$ cat src/rtl/mem_bus_arbiter_pkg.sv
// Shared constants and types for the fetch/data bus arbiter and its wait-state timer.
package mem_bus_arbiter_pkg;

  localparam logic [3:0] MODE_NONE = 4'h0;

  typedef enum logic [1:0] {
    IDLE   = 2'd0,
    ACCESS = 2'd1,
    DONE   = 2'd2
  } arb_state_e;

  typedef enum logic {
    PORT_IF  = 1'b0,
    PORT_MEM = 1'b1
  } port_id_e;

endpackage

$ cat src/rtl/mem_bus_arbiter_if.sv
// Signal bundle between the pipeline IF/MEM ports, the arbiter and the address decoder.
interface mem_bus_arbiter_if;

  logic [3:0]  if_mode;
  logic [31:0] if_addr;
  logic [31:0] if_rdata;
  logic        if_ready;

  logic [3:0]  mem_mode;
  logic [31:0] mem_addr;
  logic [31:0] mem_wdata;
  logic [31:0] mem_rdata;
  logic        mem_ready;

  logic [3:0]  bus_mode;
  logic [31:0] bus_addr;
  logic [31:0] bus_wdata;
  logic [31:0] bus_rdata;

  // The arbiter is the slave of the pipeline ports and drives the decoder side.
  modport slave (
    input  if_mode, if_addr, mem_mode, mem_addr, mem_wdata, bus_rdata,
    output if_rdata, if_ready, mem_rdata, mem_ready, bus_mode, bus_addr, bus_wdata
  );

  modport master (
    output if_mode, if_addr, mem_mode, mem_addr, mem_wdata, bus_rdata,
    input  if_rdata, if_ready, mem_rdata, mem_ready, bus_mode, bus_addr, bus_wdata
  );

endinterface

$ cat src/rtl/mem_bus_arbiter_wait_timer.sv
// Wait-state timer: after a start pulse, done_o rises in the (WAIT_CYCLES+1)-th cycle.
// Shared with the flash and ethernet controllers, so it knows nothing about arbitration.
module bus_wait_timer #(
  parameter int unsigned WAIT_CYCLES = 2
) (
  input  logic clk,
  input  logic rst_n,
  input  logic start_i,
  output logic done_o
);

  localparam logic [3:0] LAST_COUNT = 4'(WAIT_CYCLES);

  logic [3:0] count_q, count_d;
  logic       running_q, running_d;

  // Counter parks at LAST_COUNT once done, so it can never wrap.
  always_comb begin
    count_d   = count_q;
    running_d = running_q;
    if (start_i) begin
      count_d   = '0;
      running_d = 1'b1;
    end else if (running_q) begin
      if (count_q == LAST_COUNT) begin
        running_d = 1'b0;
      end else begin
        count_d = count_q + 4'd1;
      end
    end
  end

  always_ff @(posedge clk) begin
    if (!rst_n) begin
      count_q   <= '0;
      running_q <= 1'b0;
    end else begin
      count_q   <= count_d;
      running_q <= running_d;
    end
  end

  assign done_o = running_q && (count_q == LAST_COUNT);

endmodule

$ cat src/rtl/mem_bus_arbiter.sv
// Round-robin arbiter sharing one decoder bus between instruction fetch and data access,
// with fixed SRAM wait states and a one-cycle ready pulse per completed access.
module mem_bus_arbiter
  import mem_bus_arbiter_pkg::*;
#(
  parameter int unsigned WAIT_CYCLES = 2
) (
  input logic              clk,
  input logic              rst_n,
  mem_bus_arbiter_if.slave bus
);

  arb_state_e  state_q;
  port_id_e    grant_q, last_grant_q, grant_d;
  logic        grant_valid_d;
  logic [3:0]  bus_mode_q;
  logic [31:0] bus_addr_q, bus_wdata_q;
  logic [31:0] if_rdata_q, mem_rdata_q;
  logic        if_ready_q, mem_ready_q;
  logic        if_req, mem_req, timer_start, timer_done;

  assign if_req  = (bus.if_mode != MODE_NONE);
  assign mem_req = (bus.mem_mode != MODE_NONE);

  // Under contention the port that did not win last time is served.
  always_comb begin
    grant_valid_d = if_req || mem_req;
    grant_d       = PORT_IF;
    if (if_req && mem_req) begin
      grant_d = (last_grant_q == PORT_IF) ? PORT_MEM : PORT_IF;
    end else if (mem_req) begin
      grant_d = PORT_MEM;
    end
  end

  assign timer_start = (state_q == IDLE) && grant_valid_d;

  bus_wait_timer #(
    .WAIT_CYCLES(WAIT_CYCLES)
  ) u_wait_timer (
    .clk    (clk),
    .rst_n  (rst_n),
    .start_i(timer_start),
    .done_o (timer_done)
  );

  always_ff @(posedge clk) begin
    if (!rst_n) begin
      state_q      <= IDLE;
      grant_q      <= PORT_IF;
      last_grant_q <= PORT_IF;
      bus_mode_q   <= MODE_NONE;
      bus_addr_q   <= '0;
      bus_wdata_q  <= '0;
      if_rdata_q   <= '0;
      mem_rdata_q  <= '0;
      if_ready_q   <= 1'b0;
      mem_ready_q  <= 1'b0;
    end else begin
      if_ready_q  <= 1'b0;
      mem_ready_q <= 1'b0;
      case (state_q)
        IDLE: begin
          if (grant_valid_d) begin
            state_q      <= ACCESS;
            grant_q      <= grant_d;
            last_grant_q <= grant_d;
            if (grant_d == PORT_MEM) begin
              bus_mode_q  <= bus.mem_mode;
              bus_addr_q  <= bus.mem_addr;
              bus_wdata_q <= bus.mem_wdata;
            end else begin
              bus_mode_q  <= bus.if_mode;
              bus_addr_q  <= bus.if_addr;
              bus_wdata_q <= '0;
            end
          end
        end
        ACCESS: begin
          // Dropping bus_mode in DONE gives the SRAM a WE/OE turnaround cycle.
          if (timer_done) begin
            state_q    <= DONE;
            bus_mode_q <= MODE_NONE;
            if (grant_q == PORT_MEM) begin
              mem_rdata_q <= bus.bus_rdata;
              mem_ready_q <= 1'b1;
            end else begin
              if_rdata_q <= bus.bus_rdata;
              if_ready_q <= 1'b1;
            end
          end
        end
        DONE:    state_q <= IDLE;
        default: state_q <= IDLE;
      endcase
    end
  end

  assign bus.bus_mode  = bus_mode_q;
  assign bus.bus_addr  = bus_addr_q;
  assign bus.bus_wdata = bus_wdata_q;
  assign bus.if_rdata  = if_rdata_q;
  assign bus.if_ready  = if_ready_q;
  assign bus.mem_rdata = mem_rdata_q;
  assign bus.mem_ready = mem_ready_q;

endmodule

$ cat src/flat_wrapper.sv
// flat-port wrapper written by rule: the top's interface ports become plain ports
module mem_bus_arbiter_flat import mem_bus_arbiter_pkg::*;
#(
  parameter int unsigned WAIT_CYCLES = 2
)
  (clk, rst_n, bus_if_mode, bus_if_addr, bus_mem_mode, bus_mem_addr, bus_mem_wdata, bus_bus_rdata, bus_if_rdata, bus_if_ready, bus_mem_rdata, bus_mem_ready, bus_bus_mode, bus_bus_addr, bus_bus_wdata);
  mem_bus_arbiter_if bus_i ();
  input logic clk;
  input logic rst_n;
  input wire logic [$bits(bus_i.if_mode)-1:0] bus_if_mode;
  input wire logic [$bits(bus_i.if_addr)-1:0] bus_if_addr;
  input wire logic [$bits(bus_i.mem_mode)-1:0] bus_mem_mode;
  input wire logic [$bits(bus_i.mem_addr)-1:0] bus_mem_addr;
  input wire logic [$bits(bus_i.mem_wdata)-1:0] bus_mem_wdata;
  input wire logic [$bits(bus_i.bus_rdata)-1:0] bus_bus_rdata;
  output wire logic [$bits(bus_i.if_rdata)-1:0] bus_if_rdata;
  output wire logic [$bits(bus_i.if_ready)-1:0] bus_if_ready;
  output wire logic [$bits(bus_i.mem_rdata)-1:0] bus_mem_rdata;
  output wire logic [$bits(bus_i.mem_ready)-1:0] bus_mem_ready;
  output wire logic [$bits(bus_i.bus_mode)-1:0] bus_bus_mode;
  output wire logic [$bits(bus_i.bus_addr)-1:0] bus_bus_addr;
  output wire logic [$bits(bus_i.bus_wdata)-1:0] bus_bus_wdata;
  assign bus_i.if_mode = bus_if_mode;
  assign bus_i.if_addr = bus_if_addr;
  assign bus_i.mem_mode = bus_mem_mode;
  assign bus_i.mem_addr = bus_mem_addr;
  assign bus_i.mem_wdata = bus_mem_wdata;
  assign bus_i.bus_rdata = bus_bus_rdata;
  assign bus_if_rdata = bus_i.if_rdata;
  assign bus_if_ready = bus_i.if_ready;
  assign bus_mem_rdata = bus_i.mem_rdata;
  assign bus_mem_ready = bus_i.mem_ready;
  assign bus_bus_mode = bus_i.bus_mode;
  assign bus_bus_addr = bus_i.bus_addr;
  assign bus_bus_wdata = bus_i.bus_wdata;
  mem_bus_arbiter #(.WAIT_CYCLES(WAIT_CYCLES)) u_core (.clk(clk), .rst_n(rst_n), .bus(bus_i));
endmodule
$ cat config.mk
export PLATFORM = ihp-sg13g2
export DESIGN_NAME = mem_bus_arbiter_flat
export DESIGN_NICKNAME = d
export VERILOG_FILES = /design/src/rtl/mem_bus_arbiter_pkg.sv /design/src/rtl/mem_bus_arbiter_if.sv /design/src/rtl/mem_bus_arbiter_wait_timer.sv /design/src/rtl/mem_bus_arbiter.sv /design/src/flat_wrapper.sv
export SDC_FILE = /design/constraint.sdc
export NUM_CORES = 1
export LEC_CHECK = 0
export BUFFER_PORTS_ARGS = -buffer_cell sg13g2_buf_1
export CAP_MARGIN = 20
export CELL_PAD_IN_SITES_DETAIL_PLACEMENT = 0
export CELL_PAD_IN_SITES_GLOBAL_PLACEMENT = 2
export CORE_MARGIN = 35
export CORE_UTILIZATION = 34
export CTS_CLUSTER_SIZE = 7
export DETAILED_ROUTE_END_ITERATION = 16
export GPL_TIMING_DRIVEN = 0
export MAX_ROUTING_LAYER = Metal4
export PLACE_DENSITY_LB_ADDON = 0.1
export REMOVE_ABC_BUFFERS = 1
export SYNTH_ARGS = -nofsm -noshare
export SYNTH_HDL_FRONTEND = slang
export SYNTH_HIERARCHICAL = 1
export SYNTH_SLANG_ARGS = --single-unit
$ cat constraint.sdc
create_clock -name clk -period 2.5 [get_ports clk]
set_clock_uncertainty 0.15 [all_clocks]
set_input_delay 0.25 -clock clk [delete_from_list [all_inputs] [get_ports clk]]
set_output_delay 0.25 -clock clk [all_outputs]
set_load 0.05 [all_outputs]
# --- Word-level counts from Yosys, hierarchy flattened ---
# Cells that the tools add are included.
totals:
  regBits: 142
  latchBits: 0
  ram_bits: 0
  mem_bits_ro: 0
  input_bits: 138
  out_inout_bits: 134
  elab_cells: 51
  n_memories: 0
op_classes:
  n_addsub: 1
  mul: 0
  div_mod_pow: 0
  n_lt_le_gt_ge: 0
  eq_ne: 4
  shift: 0
  n_mux: 16
  bitwise_logic: 3
  n_reduce_logical: 16
op_table:
  columns: ["op", "count"]
  rows:
  - ["$mux W32", 2]
  - ["$mux W4", 3]
  - ["$reduce_and A3 Y1", 4]
  - ["$pmux W4 S2", 1]
  - ["$reduce_bool A4 Y1", 2]
  - ["$mux W1", 7]
  - ["$reduce_and A2 Y1", 3]
  - ["$add A4 B1 Y4 const B", 1]
  - ["$eq A4 B2 Y1 const B", 1]
  - ["$mux W2", 2]
  - ["$ne A2 B1 Y1 const B", 2]
  - ["$pmux W2 S2", 1]
  - ["$logic_and A1 B1 Y1", 3]
  - ["$not A1 Y1", 3]
  - ["$eq A2 B1 Y1 const B", 1]
  - ["$logic_not A2 Y1", 1]
  - ["$reduce_bool A2 Y1", 1]
  - ["$reduce_or A2 Y1", 1]
  - ["$logic_or A1 B1 Y1", 1]

# --- Depth between registers and ports, before layout ---
# Gate-level depths: netlist of the first run.
logic_depth:
  depth_word: 6
  ltp_mapped: 9
  mapped_depth_nobuf: 7

# --- By module ---
# Netlist of the first run, hierarchy kept.
modules_own_cells:
  columns: ["module", "n_inst", "cells_per_inst", "area_each_um2", "seq_area_each_um2"]
  rows:
  - ["mem_bus_arbiter", 1, 663, 11303.7, 6711.5]
  - ["bus_wait_timer", 1, 24, 437.3, 244.9]

# --- Worst setup path before layout of the first run ---
# Ideal clock, no wire load.
synth_timing:
  path_type: "register to register"
  startpoint: "register u_core.u_wait_timer.count_q[0]"
  endpoint: "register u_core.if_rdata_q[22] (netlist: u_core/bus.if_rdata[22])"
  setup_ps: 126
  arrival_ps: 1103
  required_ps: 2224
  setup_slack_ps: 1121
  path_stages_with_launch: 9
  path_buffers: 2
  period_less_slack_ps: 1379
  path_cell_list: "dfrbpq_1 nor4_2 and2_1 nand3b_1 buf_1 nor2_1 buf_1 nand2_1 a21oi_1"
synth_between:
  elab_chain_cells: 3
synth_lines:
  columns: ["element", "line", "text"]
  rows:
  - ["start: declaration", "mem_bus_arbiter_wait_timer.sv:14", "logic [3:0] count_q, count_d;"]
  - ["start signal: assignment", "mem_bus_arbiter_wait_timer.sv:38", "count_q <= count_d;"]
  - ["$eq A4 B2 Y1", "mem_bus_arbiter_wait_timer.sv:43", "assign done_o = running_q && (count_q == LAST_COUNT);"]
  - ["$logic_and A1 B1 Y1", "mem_bus_arbiter_wait_timer.sv:43", null]
  - ["net u_core.timer_done", "mem_bus_arbiter.sv:20", "logic if_req, mem_req, timer_start, timer_done;"]
  - ["$reduce_and A3 Y1 (no source line)", null, null]
  - ["end signal: assignment", "mem_bus_arbiter.sv:88", "if_rdata_q <= bus.bus_rdata;"]
  - ["end: declaration", "mem_bus_arbiter.sv:18", "logic [31:0] if_rdata_q, mem_rdata_q;"]
# The timed path passes the listed nets, and every way through them passes these cells.
# A chain may end at the register's enable or synchronous reset.

# --- Worst setup path in the final report of the first run ---
layout_timing:
  startpoint: "register u_core.last_grant_q"
  endpoint: "register u_core.bus_addr_q[8] (netlist: u_core/bus.bus_addr[8])"
layout_between:
  elab_chain_cells: 3
layout_lines:
  columns: ["element", "line", "text"]
  rows:
  - ["start: declaration", "mem_bus_arbiter.sv:14", "port_id_e grant_q, last_grant_q, grant_d;"]
  - ["start signal: assignment", "mem_bus_arbiter.sv:67", "last_grant_q <= grant_d;"]
  - ["$mux W1", "mem_bus_arbiter.sv:30", "grant_d = (last_grant_q == PORT_IF) ? PORT_MEM : PORT_IF;"]
  - ["$mux W1", "mem_bus_arbiter.sv:29", "if (if_req && mem_req) begin"]
  - ["$mux W32", "mem_bus_arbiter.sv:68", "if (grant_d == PORT_MEM) begin"]
  - ["end signal: assignment", "mem_bus_arbiter.sv:70", "bus_addr_q <= bus.mem_addr;"]
  - ["end signal: assignment", "mem_bus_arbiter.sv:74", "bus_addr_q <= bus.if_addr;"]
  - ["end: declaration", "mem_bus_arbiter.sv:17", "logic [31:0] bus_addr_q, bus_wdata_q;"]
# No other way between the ends.

==> results of run 1 <==
## area by class of cell
class                   instances  area, µm²  share of cell area
clock buffers                  49       1500              0.0815
clock inverters                14       76.2             0.00413
inverters                      37        203              0.0110
multi-input cells             446       3950               0.214
flip-flops and latches        142       6960               0.377
tie cells                     142       1030              0.0559
repair buffers                489       4720               0.256
## worst paths after layout
path,from,endpoint,slack [ns],cells after the start
hold reg to reg,u_core/bus.bus_wdata[9]$_SDFFE_PN0P_,u_core/bus.bus_wdata[9]$_SDFFE_PN0P_,0.13,2
hold / removal,bus_mem_mode[0],u_core/bus.bus_mode[0]$_SDFFE_PN0P_,0.04,4
setup reg to reg,u_core/last_grant_q$_SDFFE_PN0P_,u_core/bus.bus_addr[8]$_SDFFE_PN0P_,0.22,10
setup / recovery,u_core/last_grant_q$_SDFFE_PN0P_,u_core/bus.bus_addr[8]$_SDFFE_PN0P_,0.22,10
## repair_timing
action                     CTS  global route
hold endpoints to repair   128             0
cloned                       0             0
resized for setup            4             4
setup endpoints to repair   49            47
hold buffers               128             0
pin swaps                    0             0
setup buffers                0             0
## power by group
| group | switching (mW) | total, mW | internal, mW |
|---|---|---|---|
| clock | 0.829 | 2.74 | 1.91 |
| combinational | 0.434 | 0.682 | 0.248 |
| sequential | 0.0347 | 3.24 | 3.20 |
| total | 1.30 | 6.66 | 5.36 |
## metal layers
metal   vias to the layer above  share of wire  track usage
Metal4                        0          0.022     0.000782
Metal1                     3566              -            -
Metal2                     3028           0.52        0.192
Metal3                       68           0.46        0.131
Metal5                        -              0            -
## Yosys cell counts, drive strengths merged
cell / number
o21ai: 140
and2: 1
buf: 60
tiehi: 2
xor2: 2
a21o: 4
xnor2: 2
nand3b: 3
nor2: 7
nand3: 34
nand4: 1
dfrbpq: 142
nor4: 3
nor3: 3
or4: 2
nand2b: 3
a21oi: 137
nand2: 100
inv: 37
or2: 4
## sequential cells by signal, summed over array words and instances, names as in the netlist
| signal | cells |
|---|---|
| u_core/last_grant_q | 1 |
| u_core/bus.bus_addr | 32 |
| u_core/bus.bus_wdata | 32 |
| u_core/u_wait_timer/running_q | 1 |
| u_core/bus.if_ready | 1 |
| u_core/bus.mem_rdata | 32 |
| u_core/bus.if_rdata | 32 |
| u_core/bus.bus_mode | 4 |
| u_core/state_q | 2 |
| u_core/bus.mem_ready | 1 |
| u_core/u_wait_timer/count_q | 4 |
## worst max-delay path: cells and delay by family (launching register included)
family	cells	cell delay (ns)
DFF	1	0.26
buffers and inverters	7	1.43
AOI/OAI and AO/OA	2	0.22
and+or+nand+nor	1	0.09
## cells by family after synthesis
group	share of synthesized area
and+or+nand+nor	0.113
xor gates and xnor gates	0.00495
buffers and inverters	0.0699
AOI/OAI and AO/OA	0.218
DFF	0.592
other	0.00124
==> out/metrics.csv, run 1 <==
stage,metric,value,unit
finish,"commonest non-fill, non-tap cells in the layout","buf_1 (355), tiehi (142), dfrbpq_1 (141)",
finish,nets,1445,
worst_setup_path,"most used cell, CP",buf_1,
placed_design,Setup WS pre-CTS,-0.171,ns
routing,Metal2 Wirelength,20600,µm
synthesis,Synth Instances,687,
clocking,CTS Buf Count,49,
worst_setup_path,worst-path cell chain,buf_2 -> buf_1 -> inv_1 -> buf_1 -> o21ai_1 -> buf_1 -> buf_1 -> nand2_1 -> a21oi_1 -> dlygate4sd3_1,
floorplan,Vert. Die Dim,256,µm
synthesis,"top cells by area, synth","dfrbpq_1 (59%), o21ai_1 (11%), a21oi_1 (11%)",
routing,via count,6662,
worst_setup_path,startpoint types,register,
synthesis,Synthesis Warnings,5,
global_routing,largest net degree at the start of global routing,17,
run_status,failing checks,max-fanout violations,
finish,filler cell count,1951,
sta,Fin. Hold Viols,0,
worst_setup_path,WP data arrival,2.37,ns
sta,Hold Slack,0.0397,ns
clocking,CTS H-Tree Depth,5,
placed_design,Final GP Congestion,0.734,
job,maxcap violations,0,
worst_setup_path,Critical Path Fanout Max,8,
clocking,TritonCTS clock tree,done,
global_routing,GRT Residual Overflow,0,
synthesis,Post-Synthesis Cell Area,11700,µm²
floorplan,Core ar.,33700,µm²
sta,fin worst setup slack,0.222,ns
routing,drt first pass iters,4,
floorplan,I/O pin count,272,
worst_setup_path,Setup CP Type,register to register,
routing,DRC errors left,0,
sta,Slew HR,0.871,
global_routing,vias in the first global route,7320,
finish,"most common cell after layout, fill and taps aside",buf_1,
hold_path,worst min path class,input port to register,
global_routing,first-pass GRT wire length,57400,µm
power,static leakage,1070,nW
power,total power,6.66,mW
sta,RSZ-0062 raised after global routing,no,
placed_design,Post-DP Area,14800,µm²
sta,min Tclk post-route,2.28,ns
synthesis,post-synth top area share,0.592,
placed_design,I/O Buffers,271,
clocking,clock buffer depth,3,
worst_setup_path,Crit path required time,2.59,ns
sta,Tcrit/Tclk final,0.911,
clocking,latest clock arrival within the worst-skew pair,0.37,ns
synthesis,post-synthesis register bit count,142,
routing,drt via density,5.05,
routing,Metal4 WL,884,µm
placed_design,placed cell count,1130,
synthesis,Syn Area/Cell,17.1,µm²
worst_setup_path,"Slowest-stage cell, CP",dlygate4sd3_1,
synthesis,cell taking the most area after synthesis,dfrbpq_1,
floorplan,Tap Cells,0,
floorplan,Die X-Extent,256,µm
sta,slew at the pin with the worst max-slew slack,0.322,ns
sta,highest clock rate,0.439,GHz
routing,Metal3 WL,18400,µm
routing,Routed Antenna Nets,0,
finish,area grow syn2layout,57.1,%
routing,1st-iter DRT viols,397,
synthesis,synth unique cells,25,
finish,Layout Utilization,0.547,
global_routing,Total Routing Usage GR,0.110,
placed_design,DP HPWL,31500,µm
global_routing,antenna violations before repair,0,
sta,Max Slew Vio Count,0,
finish,Inserted Diodes,0,
worst_setup_path,crit-path max cell delay,0.38,ns
floorplan,Starting Density,0.348,
sta,count of final setup violators,0,
floorplan,row count,48,
finish,post-route cell area,18400,µm²
clocking,clk slew on worst S/H paths,0.03,ns
power,PwrDens,361,nW/µm²
routing,wire per inst,30.2,µm
routing,drt total wl,39800,µm
synthesis,post-synthesis sequential area ratio,0.592,
run_status,status,finished with violations,
finish,"non-filler cells, final",1319,
power,maximum vdd drop,13400,µV
floorplan,total die area,65400,µm²
clocking,CTS root buf,buf_8,
worst_setup_path,crit end category,register,
sta,setup total negative slack,0,ns
sta,max-fanout violation count,1,
clocking,CTS sink count,142,
finish,share of cells above drive strength 1,0.0462,
Note: power is estimated with default switching activity, not from simulation.
==> inputs of run 2 (changes only) <==
Settings changed: CORE_ASPECT_RATIO set to 0.8, PLACE_DENSITY_LB_ADDON 0.1 to 0.15.
==> run 2 against run 1 <==
  * Critical path depth up 1
  * Power up 0.49%
  * The run still ends with max-fanout violations unresolved
  * Global-route usage down 0.10 points
==> out/metrics.csv, run 2 (synthesized netlist as in run 1, its figures left out) <==
stage,metric,value,unit
run_status,failing checks,max-fanout violations,
global_routing,first-pass GRT wire length,57000,µm
clocking,latest clock arrival within the worst-skew pair,0.37,ns
sta,Fin. Hold Viols,0,
power,static leakage,1060,nW
sta,RSZ-0062 raised after global routing,no,
clocking,clk slew on worst S/H paths,0.03,ns
worst_setup_path,Crit path required time,2.60,ns
floorplan,total die area,65600,µm²
routing,drt via density,5.10,
clocking,TritonCTS clock tree,done,
clocking,CTS Buf Count,49,
routing,1st-iter DRT viols,298,
sta,setup total negative slack,0,ns
clocking,clock buffer depth,3,
floorplan,Die X-Extent,278,µm
floorplan,I/O pin count,272,
placed_design,DP HPWL,31500,µm
finish,"most common cell after layout, fill and taps aside",buf_1,
routing,drt first pass iters,4,
routing,Routed Antenna Nets,0,
sta,count of final setup violators,0,
routing,wire per inst,30.2,µm
routing,drt total wl,39800,µm
finish,filler cell count,1956,
sta,fin worst setup slack,0.193,ns
power,maximum vdd drop,14400,µV
finish,multi-input combinational cell area,3950,µm²
clocking,CTS sink count,142,
finish,nets,1446,
worst_setup_path,WP data arrival,2.41,ns
power,PwrDens,363,nW/µm²
worst_setup_path,Critical Path Fanout Max,8,
hold_path,worst min path class,input port to register,
global_routing,antenna violations before repair,0,
worst_setup_path,Setup CP Type,register to register,
sta,max-fanout violation count,1,
routing,via count,6730,
sta,highest clock rate,0.433,GHz
global_routing,Total Routing Usage GR,0.109,
finish,"commonest non-fill, non-tap cells in the layout","buf_1 (354), dfrbpq_1 (142), tiehi (142)",
floorplan,Tap Cells,0,
sta,min Tclk post-route,2.31,ns
sta,Slew HR,0.861,
sta,Hold Slack,0.0356,ns
floorplan,Starting Density,0.348,
worst_setup_path,startpoint types,register,
job,maxcap violations,0,
global_routing,GRT Residual Overflow,0,
finish,area grow syn2layout,57.2,%
placed_design,Setup WS pre-CTS,0.0681,ns
sta,Tcrit/Tclk final,0.923,
run_status,status,finished with violations,
floorplan,row count,43,
worst_setup_path,crit end category,register,
sta,Max Slew Vio Count,0,
power,total power,6.69,mW
clocking,CTS H-Tree Depth,5,
routing,DRC errors left,0,
finish,share of cells above drive strength 1,0.0462,
global_routing,largest net degree at the start of global routing,17,
sta,slew at the pin with the worst max-slew slack,0.348,ns
clocking,CTS root buf,buf_8,
placed_design,I/O Buffers,271,
finish,Inserted Diodes,0,
finish,Layout Utilization,0.547,
placed_design,Final GP Congestion,0.728,
floorplan,Vert. Die Dim,236,µm
finish,register area,6960,µm²
floorplan,Core ar.,33700,µm²
global_routing,vias in the first global route,7266,
==> run 2: per-stage QoR <==
stage | cells | instance area, µm²
2_1_floorplan | 767 | 12100
3_3_place_gp | 1038 | 14100
3_5_place_dp | 1128 | 14800
4_1_cts | 1319 | 18400
5_1_grt | 1320 | 18500
6_report | 1320 | 18500
==> run 2: final timing paths <==
| check | slack (ns) | cells after the start | end | startpoint |
|---|---|---|---|---|
| worst max-delay path | 0.19 | 11 | u_core/bus.bus_addr[21]$_SDFFE_PN0P_ | u_core/state_q[0]$_SDFFE_PN0P_ |
| worst min-delay path | 0.04 | 4 | u_core/bus.bus_mode[3]$_SDFFE_PN0P_ | bus_mem_mode[3] |
| worst max register to register | 0.19 | 11 | u_core/bus.bus_addr[21]$_SDFFE_PN0P_ | u_core/state_q[0]$_SDFFE_PN0P_ |
| worst min register to register | 0.13 | 2 | u_core/bus.bus_wdata[25]$_SDFFE_PN0P_ | u_core/bus.bus_wdata[25]$_SDFFE_PN0P_ |
==> run 2: final cells by class <==
class	instances	share of cell area
clock buffers	49	0.0815
clock inverters	14	0.00413
inverters	37	0.0110
multi-input cells	446	0.214
flip-flops and latches	142	0.377
tie cells	142	0.0559
repair buffers	490	0.256
==> run 2: layer usage <==
| layer | routed length, µm | up-vias | global-route usage |
|---|---|---|---|
| Metal1 | - | 3573 | - |
| Metal2 | 22300 | 3097 | 0.201 |
| Metal3 | 17100 | 60 | 0.121 |
| Metal4 | 446 | 0 | 0 |
| Metal5 | 0 | - | - |
==> run 2: where the power goes <==
group	internal, mW	switching [mW]	total, mW
logic	0.265	0.441	0.706
registers	3.20	0.0313	3.23
clock network	1.91	0.841	2.75
total	5.38	1.31	6.69
==> run 2: worst max-delay path: stages (launching register included) <==
cell and delay, ns:
dfrbpq_1 0.21, nor2_1 0.13, o21ai_1 0.16, buf_1 0.16, buf_1 0.20, inv_2 0.04
buf_1 0.17, buf_1 0.23, buf_2 0.19, o21ai_1 0.09, a21oi_1 0.09, dlygate4sd3_1 0.38
==> run 2: repair_timing <==
item | CTS | global route
hold buffers | 128 | 0
setup endpoints to repair | 0 | 37
gates resized for setup | 0 | 8
hold endpoints to repair | 128 | 0
setup buffers | 0 | 1
==> inputs of run 3 (changes only) <==
Settings changed: CORE_MARGIN 35 to 20, CORE_UTILIZATION 34 to 31.
Clock period 2.5 ns to 2.3 ns, I/O delays scaled along.
==> run 3 against run 2 <==
  * The flow still finishes with violations (max-fanout violations)
  * Flip-flop and latch count unchanged
  * Final area up 0.11%
  * Setup slack better by 0.030 ns
  * Global-route usage up 1.4 points
  * Critical path type unchanged
  * Largest power group unchanged
==> out/metrics.csv, run 3 (synthesized netlist as in run 1, its figures left out) <==
stage,metric,value,unit
routing,drt via density,5.13,
global_routing,vias in the first global route,7249,
floorplan,Vert. Die Dim,214,µm
routing,wire per inst,27.9,µm
clocking,CTS root buf,buf_8,
sta,highest clock rate,0.482,GHz
run_status,failing checks,max-fanout violations,
sta,slew at the pin with the worst max-slew slack,0.353,ns
sta,RSZ-0062 raised after global routing,no,
clocking,clock buffer depth,3,
global_routing,Total Routing Usage GR,0.123,
hold_path,worst min path class,input port to register,
floorplan,Core ar.,36900,µm²
worst_setup_path,crit-path max cell delay,0.38,ns
placed_design,Post-DP Area,14800,µm²
finish,Inserted Diodes,0,
clocking,CTS Buf Count,49,
global_routing,first-pass GRT wire length,54400,µm
run_status,status,finished with violations,
global_routing,largest net degree at the start of global routing,17,
worst_setup_path,WP data arrival,2.18,ns
routing,via count,6778,
sta,min Tclk post-route,2.08,ns
finish,area grow syn2layout,57.3,%
global_routing,antenna violations before repair,0,
floorplan,row count,45,
worst_setup_path,cell family with most CP delay,buffers and inverters,
placed_design,DP HPWL,27700,µm
sta,Fin. Hold Viols,0,
global_routing,GRT Residual Overflow,0,
sta,Max Slew Vio Count,0,
floorplan,Tap Cells,0,
power,PwrDens,394,nW/µm²
routing,drt total wl,36800,µm
finish,"most common cell after layout, fill and taps aside",buf_1,
finish,"commonest non-fill, non-tap cells in the layout","buf_1 (351), dfrbpq_1 (142), tiehi (142)",
finish,share of cells above drive strength 1,0.0508,
power,static leakage,1260,nW
worst_setup_path,"most used cell, CP",buf_1,
finish,nets,1446,
sta,Tcrit/Tclk final,0.903,
routing,drt first pass iters,4,
routing,max layer used,Metal4,
sta,max-fanout violation count,1,
sta,Hold Slack,0.0162,ns
worst_setup_path,worst-path cell chain,nor2_1 -> o21ai_1 -> buf_1 -> buf_1 -> buf_2 -> inv_2 -> buf_1 -> buf_2 -> o21ai_1 -> a21oi_1 -> dlygate4sd3_1,
floorplan,I/O pin count,272,
worst_setup_path,WP buf/inv,7,
clocking,CTS H-Tree Depth,5,
routing,1st-iter DRT viols,234,
routing,Metal4 WL,662,µm
floorplan,Die X-Extent,258,µm
routing,Metal3 WL,15600,µm
placed_design,I/O Buffers,271,
worst_setup_path,"Slowest-stage cell, CP",dlygate4sd3_1,
floorplan,Starting Density,0.318,
routing,Metal2 Wirelength,20500,µm
sta,Slew HR,0.859,
clocking,clk slew on worst S/H paths,0.03,ns
worst_setup_path,Crit path required time,2.40,ns
clocking,latest clock arrival within the worst-skew pair,0.37,ns
routing,DRC errors left,0,
worst_setup_path,Critical Path Fanout Max,8,
worst_setup_path,Setup CP Type,register to register,
worst_setup_path,startpoint types,register,
floorplan,total die area,55100,µm²
finish,filler cell count,2205,
finish,post-route cell area,18500,µm²
worst_setup_path,crit end category,register,
sta,count of final setup violators,0,
job,maxcap violations,0,
routing,Routed Antenna Nets,0,
placed_design,Final GP Congestion,0.689,
clocking,CTS sink count,142,
power,maximum vdd drop,6740,µV
clocking,TritonCTS clock tree,done,
run 3: cell count changes in the layout (fill, tap and decap cells not counted):
cell	previous run	this run
buf_4	0	1
buf_2	8	10
inv_2	1	2
inv_1	50	49
buf_1	354	351
nor2_2	0	2
nor2_1	7	5
run 3: final timing paths:
kind	start	endpoint	slack, ns	cells after the start
max	u_core/state_q[0]$_SDFFE_PN0P_	u_core/bus.bus_addr[1]$_SDFFE_PN0P_	0.22	11
min	bus_if_mode[3]	u_core/bus.bus_mode[3]$_SDFFE_PN0P_	0.02	4
max reg2reg	u_core/state_q[0]$_SDFFE_PN0P_	u_core/bus.bus_addr[1]$_SDFFE_PN0P_	0.22	11
min reg2reg	u_core/bus.bus_wdata[23]$_SDFFE_PN0P_	u_core/bus.bus_wdata[23]$_SDFFE_PN0P_	0.13	2
run 3: worst register-to-register path: stages (launching register included):
cell and delay (ns):
dfrbpq_1 0.22, nor2_1 0.08, o21ai_1 0.04, buf_1 0.18, buf_1 0.23, buf_2 0.20
inv_2 0.04, buf_1 0.13, buf_2 0.15, o21ai_1 0.11, a21oi_1 0.05, dlygate4sd3_1 0.38
run 3: what timing repair did:
| action | in CTS | in global routing |
|---|---|---|
| pin swaps | 1 | 0 |
| cloned | 0 | 0 |
| gates resized for setup | 7 | 8 |
| hold endpoints to repair | 128 | 0 |
| endpoints found under the setup margin | 45 | 59 |
| setup buffers | 1 | 0 |
| hold buffers | 128 | 0 |
run 3: layout make-up:
cell class | count | area, µm² | area share
inverters | 37 | 205 | 0.0111
flip-flops and latches | 142 | 6960 | 0.377
clock buffers | 49 | 1500 | 0.0814
multi-input cells | 446 | 3960 | 0.214
tie cells | 142 | 1030 | 0.0558
clock inverters | 14 | 76.2 | 0.00413
repair buffers | 490 | 4740 | 0.257
run 3: per-stage QoR:
| step | TNS (ns) | total power, mW | std cells | worst slack (ns) | utilization |
|---|---|---|---|---|---|
| 4_1_cts | 0 | 7.31 | 1321 | 0.0161 | 0.500 |
| 2_1_floorplan | -142.10 | 3.88 | 767 | -1.36 | - |
| 6_report | 0 | 7.27 | 1320 | 0.223 | 0.501 |
| 3_3_place_gp | -476.95 | 4.13 | 1038 | -3.97 | 0.382 |
| 3_5_place_dp | -11.44 | 4.14 | 1129 | -0.456 | 0.400 |
| 5_1_grt | 0 | 7.51 | 1320 | 0.0259 | 0.501 |
run 3: power breakdown:
part	total (mW)	internal [mW]	switching [mW]
combinational	0.741	0.265	0.476
sequential	3.51	3.48	0.0340
clock	3.02	2.08	0.936
run 3: layer usage:
metal / global-route usage / up-vias
Metal5: - / -
Metal4: 0.000239 / 0
Metal3: 0.134 / 96
Metal2: 0.231 / 3096
Metal1: - / 3586
